[config.mk]
export PLATFORM = ihp-sg13g2
export DESIGN_NAME = nfc_cmd_addr_gen_flat
export DESIGN_NICKNAME = d
export VERILOG_FILES = /design/src/rtl/nfc_cmd_addr_gen_if.sv /design/src/rtl/nfc_cmd_addr_gen.sv /design/src/flat_wrapper.sv
export SDC_FILE = /design/constraint.sdc
export NUM_CORES = 1
export LEC_CHECK = 0
export BUFFER_PORTS_ARGS = -buffer_cell sg13g2_buf_2
export CORE_AREA = 30 30 166 169
export CTS_CLUSTER_DIAMETER = 40
export CTS_CLUSTER_SIZE = 7
export DETAILED_ROUTE_END_ITERATION = 8
export DIE_AREA = 0 0 196 199
export PLACE_DENSITY = 0.8
export SLEW_MARGIN = 30
export SYNTH_ARGS = -nofsm -noshare
export SYNTH_HDL_FRONTEND = slang
export SYNTH_SLANG_ARGS = --single-unit
[constraint.sdc]
create_clock -name nfc_clk -period 2.2 [get_ports nfc_clk]
set_input_delay 0.22 -clock nfc_clk [delete_from_list [all_inputs] [get_ports nfc_clk]]
set_output_delay 0.22 -clock nfc_clk [all_outputs]
set_load 0.05 [all_outputs]
[src/rtl/nfc_cmd_addr_gen_if.sv]
// SFR/engine bus for the NFC command/address phase engine.
// The SFR block drives the command fields; the engine returns pad and status signals.
interface nfc_cmd_addr_gen_if;
    logic [7:0]  nf_cmd;
    logic        nf_cmd_valid;
    logic        nf_addr_en;
    logic [2:0]  nf_column_addr_cnt;
    logic [2:0]  nf_row_addr_cnt;
    logic [31:0] nf_column_addr;
    logic [31:0] nf_row_addr;
    logic [2:0]  nf_total_cycle;
    logic [3:0]  nf_high_cycle;

    logic        nf_cle_o;
    logic        nf_ale_o;
    logic        nf_web_o;
    logic [7:0]  nf_dq_o;
    logic        nf_dq_oe;
    logic        addr_clear;
    logic        cmd_done;
    logic        cmd_busy;
    logic        cmd_err;

    modport master (
        output nf_cmd,
        output nf_cmd_valid,
        output nf_addr_en,
        output nf_column_addr_cnt,
        output nf_row_addr_cnt,
        output nf_column_addr,
        output nf_row_addr,
        output nf_total_cycle,
        output nf_high_cycle,
        input  nf_cle_o,
        input  nf_ale_o,
        input  nf_web_o,
        input  nf_dq_o,
        input  nf_dq_oe,
        input  addr_clear,
        input  cmd_done,
        input  cmd_busy,
        input  cmd_err
    );

    modport slave (
        input  nf_cmd,
        input  nf_cmd_valid,
        input  nf_addr_en,
        input  nf_column_addr_cnt,
        input  nf_row_addr_cnt,
        input  nf_column_addr,
        input  nf_row_addr,
        input  nf_total_cycle,
        input  nf_high_cycle,
        output nf_cle_o,
        output nf_ale_o,
        output nf_web_o,
        output nf_dq_o,
        output nf_dq_oe,
        output addr_clear,
        output cmd_done,
        output cmd_busy,
        output cmd_err
    );
endinterface

[src/rtl/nfc_cmd_addr_gen.sv]
// NAND command/address phase engine: sends one CLE byte, then optional ALE column/row bytes,
// each in a fixed-length WE# slot, followed by an idle guard window.
module nfc_cmd_addr_gen #(
    parameter int unsigned ADDR_BYTE_MAX = 4,
    parameter int unsigned GUARD_CYCLES  = 1
) (
    input logic               nfc_clk,
    input logic               rstb_nfc,
    nfc_cmd_addr_gen_if.slave bus
);

    localparam logic [2:0] StIdle  = 3'd0;
    localparam logic [2:0] StCmd   = 3'd1;
    localparam logic [2:0] StCol   = 3'd2;
    localparam logic [2:0] StRow   = 3'd3;
    localparam logic [2:0] StGuard = 3'd4;

    localparam logic [2:0] AddrMax   = 3'(ADDR_BYTE_MAX);
    localparam logic [3:0] GuardLast = 4'(GUARD_CYCLES - 1);

    logic [2:0] state_q, state_d;
    logic [3:0] cnt_q, cnt_d;
    logic [2:0] idx_q, idx_d;

    // Shadow copies of the SFR fields, frozen for the whole sequence.
    logic [7:0]  cmd_q;
    logic        addr_en_q;
    logic [2:0]  col_cnt_q;
    logic [2:0]  row_cnt_q;
    logic [31:0] col_q;
    logic [31:0] row_q;
    logic [3:0]  period_q;
    logic [3:0]  low_q;

    logic       cle_q, cle_d;
    logic       ale_q, ale_d;
    logic       web_q, web_d;
    logic [7:0] dq_q, dq_d;
    logic       oe_q, oe_d;
    logic       clr_q, clr_d;
    logic       done_q, done_d;
    logic       busy_q, busy_d;
    logic       err_q, err_d;

    logic       idle;
    logic       accept;
    logic       slot_end;
    logic [2:0] col_cnt_c;
    logic [2:0] row_cnt_c;
    logic [3:0] period_c;
    logic [3:0] high_c;
    logic [3:0] low_c;
    logic [7:0] col_byte;
    logic [7:0] row_byte;
    logic [2:0] after_cmd;
    logic [2:0] after_col;

    // The engine counts as idle only once the registered outputs have dropped busy too.
    assign idle     = (state_q == StIdle) && !busy_q;
    assign accept   = bus.nf_cmd_valid && idle;
    assign slot_end = (cnt_q == period_q - 4'd1);

    always_comb begin
        col_cnt_c = (bus.nf_column_addr_cnt > AddrMax) ? AddrMax : bus.nf_column_addr_cnt;
        row_cnt_c = (bus.nf_row_addr_cnt > AddrMax) ? AddrMax : bus.nf_row_addr_cnt;
        period_c  = {1'b0, bus.nf_total_cycle} + 4'd2;
        if (bus.nf_high_cycle == 4'd0) begin
            high_c = 4'd1;
        end else if (bus.nf_high_cycle > period_c - 4'd1) begin
            high_c = period_c - 4'd1;
        end else begin
            high_c = bus.nf_high_cycle;
        end
        low_c = period_c - high_c;
    end

    always_ff @(posedge nfc_clk or negedge rstb_nfc) begin
        if (!rstb_nfc) begin
            cmd_q     <= 8'h00;
            addr_en_q <= 1'b0;
            col_cnt_q <= 3'd0;
            row_cnt_q <= 3'd0;
            col_q     <= 32'h0;
            row_q     <= 32'h0;
            period_q  <= 4'd2;
            low_q     <= 4'd1;
        end else if (accept) begin
            cmd_q     <= bus.nf_cmd;
            addr_en_q <= bus.nf_addr_en;
            col_cnt_q <= col_cnt_c;
            row_cnt_q <= row_cnt_c;
            col_q     <= bus.nf_column_addr;
            row_q     <= bus.nf_row_addr;
            period_q  <= period_c;
            low_q     <= low_c;
        end
    end

    always_comb begin
        col_byte = 8'h00;
        row_byte = 8'h00;
        for (int b = 0; b < 4; b++) begin
            if (idx_q == 3'(b)) begin
                col_byte = col_q[8*b +: 8];
                row_byte = row_q[8*b +: 8];
            end
        end
    end

    always_comb begin
        if (!addr_en_q) begin
            after_cmd = StGuard;
        end else if (col_cnt_q != 3'd0) begin
            after_cmd = StCol;
        end else if (row_cnt_q != 3'd0) begin
            after_cmd = StRow;
        end else begin
            after_cmd = StGuard;
        end
        after_col = (row_cnt_q != 3'd0) ? StRow : StGuard;
    end

    always_comb begin
        state_d = state_q;
        cnt_d   = cnt_q;
        idx_d   = idx_q;
        case (state_q)
            StIdle: begin
                if (accept) begin
                    state_d = StCmd;
                    cnt_d   = 4'd0;
                    idx_d   = 3'd0;
                end
            end
            StCmd: begin
                if (slot_end) begin
                    state_d = after_cmd;
                    cnt_d   = 4'd0;
                end else begin
                    cnt_d = cnt_q + 4'd1;
                end
            end
            StCol: begin
                if (slot_end) begin
                    cnt_d = 4'd0;
                    if (idx_q == col_cnt_q - 3'd1) begin
                        state_d = after_col;
                        idx_d   = 3'd0;
                    end else begin
                        idx_d = idx_q + 3'd1;
                    end
                end else begin
                    cnt_d = cnt_q + 4'd1;
                end
            end
            StRow: begin
                if (slot_end) begin
                    cnt_d = 4'd0;
                    if (idx_q == row_cnt_q - 3'd1) begin
                        state_d = StGuard;
                        idx_d   = 3'd0;
                    end else begin
                        idx_d = idx_q + 3'd1;
                    end
                end else begin
                    cnt_d = cnt_q + 4'd1;
                end
            end
            StGuard: begin
                if (cnt_q == GuardLast) begin
                    state_d = StIdle;
                    cnt_d   = 4'd0;
                end else begin
                    cnt_d = cnt_q + 4'd1;
                end
            end
            default: begin
                state_d = StIdle;
                cnt_d   = 4'd0;
                idx_d   = 3'd0;
            end
        endcase
    end

    // Outputs are the registered decode of the current state, so pins lag state by one clock.
    always_comb begin
        cle_d  = 1'b0;
        ale_d  = 1'b0;
        web_d  = 1'b1;
        dq_d   = 8'h00;
        oe_d   = 1'b0;
        clr_d  = 1'b0;
        done_d = 1'b0;
        busy_d = 1'b0;
        err_d  = bus.nf_cmd_valid && !idle;
        case (state_q)
            StCmd: begin
                cle_d  = 1'b1;
                dq_d   = cmd_q;
                oe_d   = 1'b1;
                web_d  = (cnt_q >= low_q);
                busy_d = 1'b1;
            end
            StCol: begin
                ale_d  = 1'b1;
                dq_d   = col_byte;
                oe_d   = 1'b1;
                web_d  = (cnt_q >= low_q);
                busy_d = 1'b1;
            end
            StRow: begin
                ale_d  = 1'b1;
                dq_d   = row_byte;
                oe_d   = 1'b1;
                web_d  = (cnt_q >= low_q);
                busy_d = 1'b1;
            end
            StGuard: begin
                busy_d = 1'b1;
                done_d = (cnt_q == 4'd0);
                clr_d  = (cnt_q == 4'd0) && addr_en_q;
            end
            default: begin
                busy_d = 1'b0;
            end
        endcase
    end

    always_ff @(posedge nfc_clk or negedge rstb_nfc) begin
        if (!rstb_nfc) begin
            state_q <= StIdle;
            cnt_q   <= 4'd0;
            idx_q   <= 3'd0;
            cle_q   <= 1'b0;
            ale_q   <= 1'b0;
            web_q   <= 1'b1;
            dq_q    <= 8'h00;
            oe_q    <= 1'b0;
            clr_q   <= 1'b0;
            done_q  <= 1'b0;
            busy_q  <= 1'b0;
            err_q   <= 1'b0;
        end else begin
            state_q <= state_d;
            cnt_q   <= cnt_d;
            idx_q   <= idx_d;
            cle_q   <= cle_d;
            ale_q   <= ale_d;
            web_q   <= web_d;
            dq_q    <= dq_d;
            oe_q    <= oe_d;
            clr_q   <= clr_d;
            done_q  <= done_d;
            busy_q  <= busy_d;
            err_q   <= err_d;
        end
    end

    assign bus.nf_cle_o   = cle_q;
    assign bus.nf_ale_o   = ale_q;
    assign bus.nf_web_o   = web_q;
    assign bus.nf_dq_o    = dq_q;
    assign bus.nf_dq_oe   = oe_q;
    assign bus.addr_clear = clr_q;
    assign bus.cmd_done   = done_q;
    assign bus.cmd_busy   = busy_q;
    assign bus.cmd_err    = err_q;

endmodule

[src/flat_wrapper.sv]
// flat-port wrapper written by rule: the top's interface ports become plain ports
module nfc_cmd_addr_gen_flat 
#(
    parameter int unsigned ADDR_BYTE_MAX = 4,
    parameter int unsigned GUARD_CYCLES  = 1
)
  (nfc_clk, rstb_nfc, bus_nf_cmd, bus_nf_cmd_valid, bus_nf_addr_en, bus_nf_column_addr_cnt, bus_nf_row_addr_cnt, bus_nf_column_addr, bus_nf_row_addr, bus_nf_total_cycle, bus_nf_high_cycle, bus_nf_cle_o, bus_nf_ale_o, bus_nf_web_o, bus_nf_dq_o, bus_nf_dq_oe, bus_addr_clear, bus_cmd_done, bus_cmd_busy, bus_cmd_err);
  nfc_cmd_addr_gen_if bus_i ();
  input logic nfc_clk;
  input logic rstb_nfc;
  input wire logic [$bits(bus_i.nf_cmd)-1:0] bus_nf_cmd;
  input wire logic [$bits(bus_i.nf_cmd_valid)-1:0] bus_nf_cmd_valid;
  input wire logic [$bits(bus_i.nf_addr_en)-1:0] bus_nf_addr_en;
  input wire logic [$bits(bus_i.nf_column_addr_cnt)-1:0] bus_nf_column_addr_cnt;
  input wire logic [$bits(bus_i.nf_row_addr_cnt)-1:0] bus_nf_row_addr_cnt;
  input wire logic [$bits(bus_i.nf_column_addr)-1:0] bus_nf_column_addr;
  input wire logic [$bits(bus_i.nf_row_addr)-1:0] bus_nf_row_addr;
  input wire logic [$bits(bus_i.nf_total_cycle)-1:0] bus_nf_total_cycle;
  input wire logic [$bits(bus_i.nf_high_cycle)-1:0] bus_nf_high_cycle;
  output wire logic [$bits(bus_i.nf_cle_o)-1:0] bus_nf_cle_o;
  output wire logic [$bits(bus_i.nf_ale_o)-1:0] bus_nf_ale_o;
  output wire logic [$bits(bus_i.nf_web_o)-1:0] bus_nf_web_o;
  output wire logic [$bits(bus_i.nf_dq_o)-1:0] bus_nf_dq_o;
  output wire logic [$bits(bus_i.nf_dq_oe)-1:0] bus_nf_dq_oe;
  output wire logic [$bits(bus_i.addr_clear)-1:0] bus_addr_clear;
  output wire logic [$bits(bus_i.cmd_done)-1:0] bus_cmd_done;
  output wire logic [$bits(bus_i.cmd_busy)-1:0] bus_cmd_busy;
  output wire logic [$bits(bus_i.cmd_err)-1:0] bus_cmd_err;
  assign bus_i.nf_cmd = bus_nf_cmd;
  assign bus_i.nf_cmd_valid = bus_nf_cmd_valid;
  assign bus_i.nf_addr_en = bus_nf_addr_en;
  assign bus_i.nf_column_addr_cnt = bus_nf_column_addr_cnt;
  assign bus_i.nf_row_addr_cnt = bus_nf_row_addr_cnt;
  assign bus_i.nf_column_addr = bus_nf_column_addr;
  assign bus_i.nf_row_addr = bus_nf_row_addr;
  assign bus_i.nf_total_cycle = bus_nf_total_cycle;
  assign bus_i.nf_high_cycle = bus_nf_high_cycle;
  assign bus_nf_cle_o = bus_i.nf_cle_o;
  assign bus_nf_ale_o = bus_i.nf_ale_o;
  assign bus_nf_web_o = bus_i.nf_web_o;
  assign bus_nf_dq_o = bus_i.nf_dq_o;
  assign bus_nf_dq_oe = bus_i.nf_dq_oe;
  assign bus_addr_clear = bus_i.addr_clear;
  assign bus_cmd_done = bus_i.cmd_done;
  assign bus_cmd_busy = bus_i.cmd_busy;
  assign bus_cmd_err = bus_i.cmd_err;
  nfc_cmd_addr_gen #(.ADDR_BYTE_MAX(ADDR_BYTE_MAX), .GUARD_CYCLES(GUARD_CYCLES)) u_core (.nfc_clk(nfc_clk), .rstb_nfc(rstb_nfc), .bus(bus_i));
endmodule
==> results of run 1 <==
flip-flops by register name, summed over array words and instances (netlist names), 3 cells and up:
name and flops:
u_core.col_cnt_q 3, u_core.idx_q 3, u_core.bus.nf_dq_o 8, u_core.period_q 4
u_core.cnt_q 4, u_core.state_q 3, u_core.cmd_q 8, u_core.row_cnt_q 3
u_core.col_q 32, u_core.low_q 4, u_core.row_q 32
cell families after synthesis:
| family | share of synthesized area, % |
|---|---|
| compound gates | 6.791 |
| buf+inv | 4.704 |
| simple gates | 9.989 |
| mux | 21.36 |
| flops | 55.41 |
| xor+xnor | 1.744 |
metrics by stage:
step                instance area (um2)  hold slack [ps]  utilization, %
floorplan                          9990            262.6               -
global placement                  10920            274.2           59.31
detailed placement                10920            280.7           59.31
CTS                               13090           0.5334           71.05
global route                      13170            23.69           71.49
finish                            13170            38.48           71.49
critical path, cell delays in order, from the launching register on:
cell and delay (ps):
dfrbpq_1 230, nor3_2 220, nand3_1 220, buf_1 220, buf_1 170, buf_1 180, mux2_1 210
where the power goes:
group	switching [mW]	total, mW	internal (mW)
Combinational	1.01	2.18	1.16
Clock	0.656	1.75	1.10
Sequential	0.385	4.45	4.07
layer usage:
| metal | vias up | wire, um | global-route usage, % |
|---|---|---|---|
| Metal2 | 2057 | 12610 | 20.45 |
| Metal4 | 2 | 807 | 0.1139 |
| Metal3 | 110 | 9202 | 11.21 |
| Metal5 | - | 3 | 0 |
| Metal1 | 2227 | - | - |
worst max-delay path by stage:
stage,start,endpoint,slack (ps)
after floorplan,u_core.idx_q[2],u_core.state_q[1],1020
after global placement,u_core.state_q[0],u_core.row_q[5],760
after detailed placement,u_core.state_q[0],u_core.period_q[2],680
after CTS,u_core.state_q[0],u_core.period_q[2],650
after global routing,u_core.state_q[0],u_core.period_q[2],510
final,u_core.state_q[0],u_core.col_q[17],620
cell type report:
type	instances	area share [%]
clock buffer	49	6.503
clock inverter	15	0.6200
inverter	15	0.6200
multi-input combinational	291	30.26
sequential	113	42.04
timing repair buffer	236	19.96
cell usage in the layout (no fill, tap or decap):
master	n
nor3_2	2
dfrbpq_1	113
dlygate4sd3_1	80
xnor2_1	12
nand4_1	3
and2_1	11
nor2_1	15
nor3_1	5
or2_2	1
nand3b_1	3
nand2b_1	16
inv_1	30
buf_4	33
a21o_1	2
or3_1	1
and3_1	1
a22oi_1	5
nor4_1	1
a221oi_1	2
o21ai_1	38
nor4_2	2
nor2b_2	5
a21oi_1	20
nor2b_1	5
mux2_1	84
mux4_1	16
buf_1	51
nand3_1	7
a21oi_2	3
buf_8	16
buf_2	105
nand2_1	27
or2_1	4
timing repair:
action / CTS / global route
hold endpoints to repair: 75 / 5
resized for setup: 0 / 0
hold buffers: 75 / 5
==> run summary, run 1 <==
status: finished with violations
failing checks: fanout limit
Via density: 6.114
Netlist cell types: 32
area of the multi-input gates: 0.003984 mm2
H-tree depth: 5
RR Startpoint: u_core.state_q[0]
CTS tree: built
HPWL Detailed: 15.85 mm
antenna diode count: 0
Max clock buf depth: 3
# IOs: 105
largest net degree at the start of global routing: 17
CORE AREA: 0.01842 mm2
die width: 196 um
sequential element share of the synthesized area: 55.41%
1st-iter DRT viols: 258
syn_area_per_cell: 22.20 um2
Setup Buffers After CTS: 0
CP Capture Type: register
final WL: 22.63 mm
reg2reg end: u_core.col_q[17]
Sum Neg Setup Slack: 0 ps
total power: 8.383 mW
post-place setup slack: 680.0 ps
setup slack, reg-to-reg: 620 ps
num tapcells: 0
worst endpoint required time: 2500 ps
Die ar.: 0.03900 mm2
Yosys top cell by area: dfrbpq_1
overall routing resource usage: 7.666%
GR Overflow Total: 0
Reg area: 0.005536 mm2
filler instances: 756
CTS root buffer: buf_4
ys flop type: dfrbpq_1
worst-skew pair later-pin latency: 430 ps
fin cells: 719
share of cells above drive strength 1: 23.23%
Peak Freq: 633.7 MHz
Post-Syn Nets: 539
cell with the most instances after synthesis: dfrbpq_1
post-synthesis cell count: 450
Slew Viols, Final: 0
Clock Skews: 16.18 ps
synth top area cells: dfrbpq_1 55%, mux2_1 15%, mux4_1 6.1%, o21ai_1 3.5%, nand2_1 2.0%
relative slew slack: 82.97%
crit start category: register
Worst-Margin Slew: 427.0 ps
Yosys warning count: 1
Setup-failing EPs final: 0
Mapped Area: 0.009990 mm2
Final Net Count: 795
max cap viols: 0
Starting Density: 54.24%
Fin. Hold Viols: 0
Clock Sinks: 113
Crit Path Category: register to register
post-synth top area share: 55.41%
initial antenna violation count: 0
register bit total from synthesis: 113
total number of vias: 4396
detail-routed net length per standard cell: 31.47 um
RSZ-0062 raised after global routing: no
CP max FO: 8
CTS Buf Count: 49
Arr. time, crit path: 1880 ps
final antenna-violating net count: 0
area grow syn2layout: 31.82%
Worst VDD drop: 14.06 mV
routability cong.: 0.5467
input/output buffers: 104
worst setup margin: 621.9 ps
first-pass GRT wire length: 33.73 mm
post-layout min period: 1578 ps
DRC violations left: 0
vias in the first global route: 4673
max-fanout violation count: 1
Reg2Reg Depth: 6
pwr/cell area: 636.6 mW/mm2
leakage power: 446.7 nW
row count: 36
min-delay worst type: input port to async pin
drt pass-1 iters: 4
Reg clk slew, reported paths: 50 ps
die height: 199 um
cell count after placement: 575
most common library cells after synthesis: 113 x dfrbpq_1, 84 x mux2_1, 38 x o21ai_1
Final period util: 71.73%
Power figures use the tool's default switching activity.
==> inputs of run 2 (changes only) <==
--- a/config.mk
+++ b/config.mk
@@ -6,12 +6,12 @@
 export NUM_CORES = 1
 export LEC_CHECK = 0
 export BUFFER_PORTS_ARGS = -buffer_cell sg13g2_buf_2
-export CORE_AREA = 30 30 166 169
+export CORE_AREA = 30 30 171 174
 export CTS_CLUSTER_DIAMETER = 40
 export CTS_CLUSTER_SIZE = 7
 export DETAILED_ROUTE_END_ITERATION = 8
-export DIE_AREA = 0 0 196 199
-export PLACE_DENSITY = 0.8
+export DIE_AREA = 0 0 201 204
+export PLACE_DENSITY = 0.78
 export SLEW_MARGIN = 30
 export SYNTH_ARGS = -nofsm -noshare
 export SYNTH_HDL_FRONTEND = slang
==> constraint.sdc (replaced) <==
create_clock -name nfc_clk -period 1.4 [get_ports nfc_clk]
set_input_delay 0.14 -clock nfc_clk [delete_from_list [all_inputs] [get_ports nfc_clk]]
set_output_delay 0.14 -clock nfc_clk [all_outputs]
set_load 0.05 [all_outputs]
==> run 2 against run 1 <==
- the run still ends with fanout limit unresolved
- final area increased by 6.7%
- register-to-register slack got worse by 610 ps
- utilization decreased by 2.0 points
- sequential cell count unchanged
- global-route usage increased by 0.41 points
- via count increased by 6.0%
- hold slack improved by 28 ps
- sequential share of layout area decreased by 2.6 points
- setup slack got worse by 610 ps
- clock skew decreased by 8.6 ps
- combinational power increased by 66%
==> run summary, run 2 (synthesized netlist as in run 1, its figures left out) <==
status: finished with violations
failing checks: fanout limit
max-fanout violation count: 1
pwr/cell area: 1105 mW/mm2
setup slack, reg-to-reg: 10 ps
reg2reg end: u_core.state_q[1]
worst-path cell chain: xnor2_1 -> mux2_1 -> a221oi_1 -> o21ai_1 -> o21ai_1 -> mux2_1
Peak Freq: 721.2 MHz
worst-skew pair later-pin latency: 370 ps
H-tree depth: 5
Hold Startpoint: bus_nf_high_cycle[3]
Slew Viols, Final: 0
crit start category: register
Regs by FF count: u_core.col_q: 32 flops, u_core.row_q: 32 flops
crit-path max cell delay: 220 ps
Metal2 WL: 13.30 mm
Metal3 wire len: 9.483 mm
largest net degree at the start of global routing: 17
1st-iter DRT viols: 315
Pint: 11.72 mW
drt pass-1 iters: 4
share of cells above drive strength 1: 24.63%
Reg clk slew, reported paths: 20 ps
initial antenna violation count: 0
antenna diode count: 0
Sequential Power Share: 45.6%
CP Depth: 6
Routed Metal4 length: 2.000 mm
final WL: 24.79 mm
HPWL Detailed: 15.66 mm
CP Capture Type: register
Crit Path Category: register to register
detail-routed net length per standard cell: 33.54 um
relative slew slack: 88.94%
CORE AREA: 0.02020 mm2
row count: 38
total number of vias: 4660
Worst VDD drop: 10.80 mV
DRC violations left: 0
die height: 204 um
input/output buffers: 104
Net Sw Power: 3.802 mW
utilization after layout: 69.53%
Final period util: 99.04%
CP max FO: 4
overall routing resource usage: 8.080%
Starting Density: 49.45%
Max clock buf depth: 3
most common cell after layout, fill and taps aside: buf_2
routability cong.: 0.5457
Via density: 6.306
min-delay worst type: input port to register
most frequent cells in the layout: 114 x buf_2, 109 x dfrbpq_1, 84 x mux2_1, 84 x dlygate4sd3_1, 56 x buf_1
Final Net Count: 815
total power: 15.52 mW
clock network power share: 31.1%
post-layout min period: 1387 ps
GR Overflow Total: 0
Worst-Margin Slew: 277.4 ps
Buf/Inv on CP: 0
Fin. Hold Viols: 0
crit path capture: u_core.state_q[1]
switching share of power: 24.49%
Setup-failing EPs final: 0
# IOs: 105
worst endpoint required time: 1650 ps
num tapcells: 0
area grow syn2layout: 40.59%
post-place setup slack: 20.97 ps
die width: 201 um
Die ar.: 0.04100 mm2
CTS Buf Count: 49
Clock Skews: 7.619 ps
leakage power: 536.5 nW
Clock Sinks: 113
max cap viols: 0
CTS root buffer: buf_8
Logic pwr share: 23.3%
critical path's top delay family: compound AO/OA/AOI/OAI gates
RSZ-0062 raised after global routing: yes
CTS tree: built
Slowest-stage cell, CP: dfrbpq_1
worst setup margin: 13.38 ps
max layer used: Metal4
vias in the first global route: 4848
first-pass GRT wire length: 36.31 mm
Reg2Reg Depth: 6
Arr. time, crit path: 1630 ps
final antenna-violating net count: 0
RR Startpoint: u_core.col_cnt_q[2]
Setup crit start: u_core.col_cnt_q[2]
run 2: cell types whose count changed in the layout (fill, tap and decap cells not counted):
cell / delta
buf_8: +18
dfrbpq_2: +4
dfrbpq_1: -4
buf_2: +9
buf_4: -32
buf_16: +16
dlygate4sd3_1: +4
buf_1: +5
run 2: layout make-up:
| class | instances | area, um2 |
|---|---|---|
| repair buffers | 256 | 2850 |
| clock inverters | 15 | 81.65 |
| flip-flops and latches | 113 | 5543 |
| multi-input cells | 291 | 3984 |
| inverters | 15 | 81.65 |
| clock buffers | 49 | 1504 |
| fillers | 809 | 6156 |
run 2: power groups by stage:
| stage | sequential [mW] | combinational [mW] | clock (mW) |
|---|---|---|---|
| 6_report | 7.07 | 3.62 | 4.83 |
| 5_1_grt | 7.19 | 3.88 | 5.03 |
| 4_1_cts | 7.01 | 3.44 | 4.77 |
| 3_5_place_dp | 7.03 | 3.26 | 0 |
| 3_3_place_gp | 6.97 | 3.17 | 0 |
| 2_1_floorplan | 7.03 | 2.40 | 0 |
run 2: worst min path at each step:
stage / cells after the start / end / slack, ps
2_1_floorplan: 2 / u_core.bus.cmd_err / 220
3_3_place_gp: 2 / u_core.bus.nf_dq_o[5] / 280
3_5_place_dp: 2 / u_core.bus.nf_dq_o[6] / 280
4_1_cts: 4 / u_core.low_q[3] / 50
5_1_grt: 4 / u_core.low_q[3] / 60
6_report: 4 / u_core.low_q[3] / 70
run 2: tightest hold or removal path, stage by stage:
cell and delay, ps:
buf_2 90, nor2_1 60, nand4_1 60, o21ai_1 50
run 2: metrics by stage:
stage / setup TNS [ps] / instance area (um2) / hold slack (ps) / cells
after floorplan: 0 / 9990 / 219.4 / 450
after global placement: 0 / 11020 / 275.4 / 582
after detailed placement: 0 / 11020 / 279.0 / 583
after CTS: 0 / 13990 / 54.31 / 732
after global routing: -124.6 / 14050 / 62.22 / 739
final: 0 / 14050 / 66.38 / 739
run 2: timing repair:
item / CTS / global route
hold buffers: 84 / 0
setup buffers: 1 / 7
resized for setup: 0 / 4
pin swaps: 1 / 6
setup endpoints to repair: 3 / 6
hold endpoints to repair: 80 / 0
run 2: metal layers:
metal | global-route usage [%] | vias to the layer above
Metal5 | 0 | -
Metal4 | 0.7709 | 0
Metal3 | 10.93 | 199
Metal2 | 21.81 | 2194
Metal1 | - | 2267
==> inputs of run 3 (changes only) <==
--- a/config.mk
+++ b/config.mk
@@ -6,12 +6,12 @@
 export NUM_CORES = 1
 export LEC_CHECK = 0
 export BUFFER_PORTS_ARGS = -buffer_cell sg13g2_buf_2
-export CORE_AREA = 30 30 171 174
+export CORE_AREA = 30 30 146 206
 export CTS_CLUSTER_DIAMETER = 40
 export CTS_CLUSTER_SIZE = 7
 export DETAILED_ROUTE_END_ITERATION = 8
-export DIE_AREA = 0 0 201 204
-export PLACE_DENSITY = 0.78
+export DIE_AREA = 0 0 176 236
+export PLACE_DENSITY = 0.77
 export SLEW_MARGIN = 30
 export SYNTH_ARGS = -nofsm -noshare
 export SYNTH_HDL_FRONTEND = slang
==> run 3 against run 2 <==
- critical path type unchanged
- largest power group unchanged
- utilization rose by 0.54 points
- wire length is 1.7% lower
- the run still ends with fanout limit unresolved
- cell count decreased by 0.14%
- via count fell by 1.7%
- setup slack improved by 86 ps
==> run summary, run 3 (synthesized netlist as in run 1, its figures left out) <==
routability cong.: 0.5403
CTS Buf Count: 49
worst-skew pair later-pin latency: 360 ps
status: finished with violations
antenna diode count: 0
die width: 176 um
Metal2 usage: 23.23%
initial antenna violation count: 0
max cap viols: 0
area grow syn2layout: 41.06%
Sum Neg Setup Slack: 0 ps
Die ar.: 0.04154 mm2
die height: 236 um
first-pass GRT wire length: 36.32 mm
leakage power: 528.2 nW
Regs by FF count: u_core.col_q: 32 flops, u_core.row_q: 32 flops
Slowest-stage cell, CP: dfrbpq_1
RSZ-0062 raised after global routing: no
Metal2 WL: 14.86 mm
worst endpoint required time: 1630 ps
Final period util: 92.92%
final antenna-violating net count: 0
most common cell after layout, fill and taps aside: buf_2
CTS root buffer: buf_8
CP Capture Type: register
largest net degree at the start of global routing: 17
Peak Freq: 768.7 MHz
failing checks: fanout limit
detail-routed net length per standard cell: 33.00 um
Metal3 usage: 9.871%
share of cells above drive strength 1: 25.20%
Final Net Count: 814
CP most frequent cell: o21ai_1
Arr. time, crit path: 1530 ps
drt pass-1 iters: 4
Fin. Hold Viols: 0
Reg clk slew, reported paths: 20 ps
Metal3 wire len: 8.477 mm
1st-iter DRT viols: 311
Clock Sinks: 113
pwr/cell area: 1097 mW/mm2
Clock Skews: 9.069 ps
total number of vias: 4579
input/output buffers: 104
min-delay worst type: input port to register
post-place setup slack: 64.90 ps
setup slack, reg-to-reg: 100 ps
worst-path cell chain: xnor2_1 -> mux2_1 -> a221oi_1 -> o21ai_1 -> buf_1 -> or2_2 -> o21ai_1
Crit Path Category: register to register
overall routing resource usage: 7.982%
relative slew slack: 89.45%
CTS tree: built
vias in the first global route: 4692
Starting Density: 49.67%
num tapcells: 0
post-layout min period: 1301 ps
CORE AREA: 0.02011 mm2
HPWL Detailed: 16.04 mm
Worst-Margin Slew: 264.6 ps
final WL: 24.36 mm
DRC violations left: 0
# IOs: 105
max-fanout violation count: 1
crit start category: register
GR Overflow Total: 0
Slew Viols, Final: 0
Setup-failing EPs final: 0
H-tree depth: 5
Routed Metal4 length: 1.010 mm
CP max FO: 3
utilization after layout: 70.06%
filler instances: 795
GRT busiest layer: Metal2
Min Hold Slack: 56.62 ps
Max clock buf depth: 3
Worst VDD drop: 12.81 mV
worst setup margin: 99.13 ps
Metal4 GRT Util: 0.4984%
Via density: 6.205
row count: 46
crit-path max cell delay: 200 ps
most frequent cells in the layout: 114 x buf_2, 112 x dfrbpq_1, 85 x dlygate4sd3_1
run 3: changes by cell type in the layout (fill, tap and decap cells not counted):
cell,previous run,this run
buf_1,56,47
buf_4,1,8
dfrbpq_1,109,112
dfrbpq_2,4,1
dlygate4sd3_1,84,85
run 3: final cells by class:
cell class | count | area (um2) | share of cell area (%)
Sequential cell | 113 | 5538 | 39.29
Multi-Input combinational cell | 291 | 3984 | 28.27
Timing Repair Buffer | 255 | 2903 | 20.60
Clock buffer | 49 | 1504 | 10.67
Clock inverter | 15 | 81.65 | 0.5794
Inverter | 15 | 81.65 | 0.5794
run 3: path summary, 6_finish.rpt:
path	endpoint	cells after the start	startpoint
max	u_core.idx_q[0]	7	u_core.row_cnt_q[2]
min in group asynchronous	u_core.col_q[26]	2	rstb_nfc
min reg2reg	u_core.bus.nf_dq_o[0]	2	u_core.cmd_q[0]
max reg2reg	u_core.idx_q[0]	7	u_core.row_cnt_q[2]
max in group asynchronous	u_core.cmd_q[5]	4	rstb_nfc
min	u_core.low_q[3]	4	bus_nf_high_cycle[3]
run 3: per-stage QoR:
| step | area [um2] | total power, mW | std cells |
|---|---|---|---|
| floorplan | 9990 | 9.423 | 450 |
| global placement | 11090 | 10.25 | 586 |
| detailed placement | 11090 | 10.40 | 586 |
| CTS | 14050 | 15.34 | 734 |
| global route | 14090 | 16.01 | 738 |
| finish | 14090 | 15.46 | 738 |
run 3: power breakdown:
part / switching (mW) / total [mW] / internal (mW)
combinational: 1.70 / 3.63 / 1.94
sequential: 0.671 / 7.08 / 6.41
clock: 1.34 / 4.75 / 3.41
total: 3.70 / 15.5 / 11.8
run 3: what timing repair did:
action / in CTS / in global routing
endpoints found under the setup margin: 0 / 27
hold buffers: 84 / 1
setup buffers: 0 / 3
endpoints found under the hold margin: 80 / 2
gates resized for setup: 0 / 1
run 3: worst max-delay path: cells and delay by family, from the launching register on:
family	cells	cell delay (ps)
XOR/XNOR	1	140
AND/OR/NAND/NOR	1	150
AO/OA/AOI/OAI	3	370
multiplexers	1	200
buffers and inverters	1	110
flip-flops	1	200
run 3: metal layers:
metal,vias up,share of wire (%)
Metal1,2262,-
Metal2,2171,61
Metal3,144,35
Metal4,2,4.1
Metal5,-,0.041
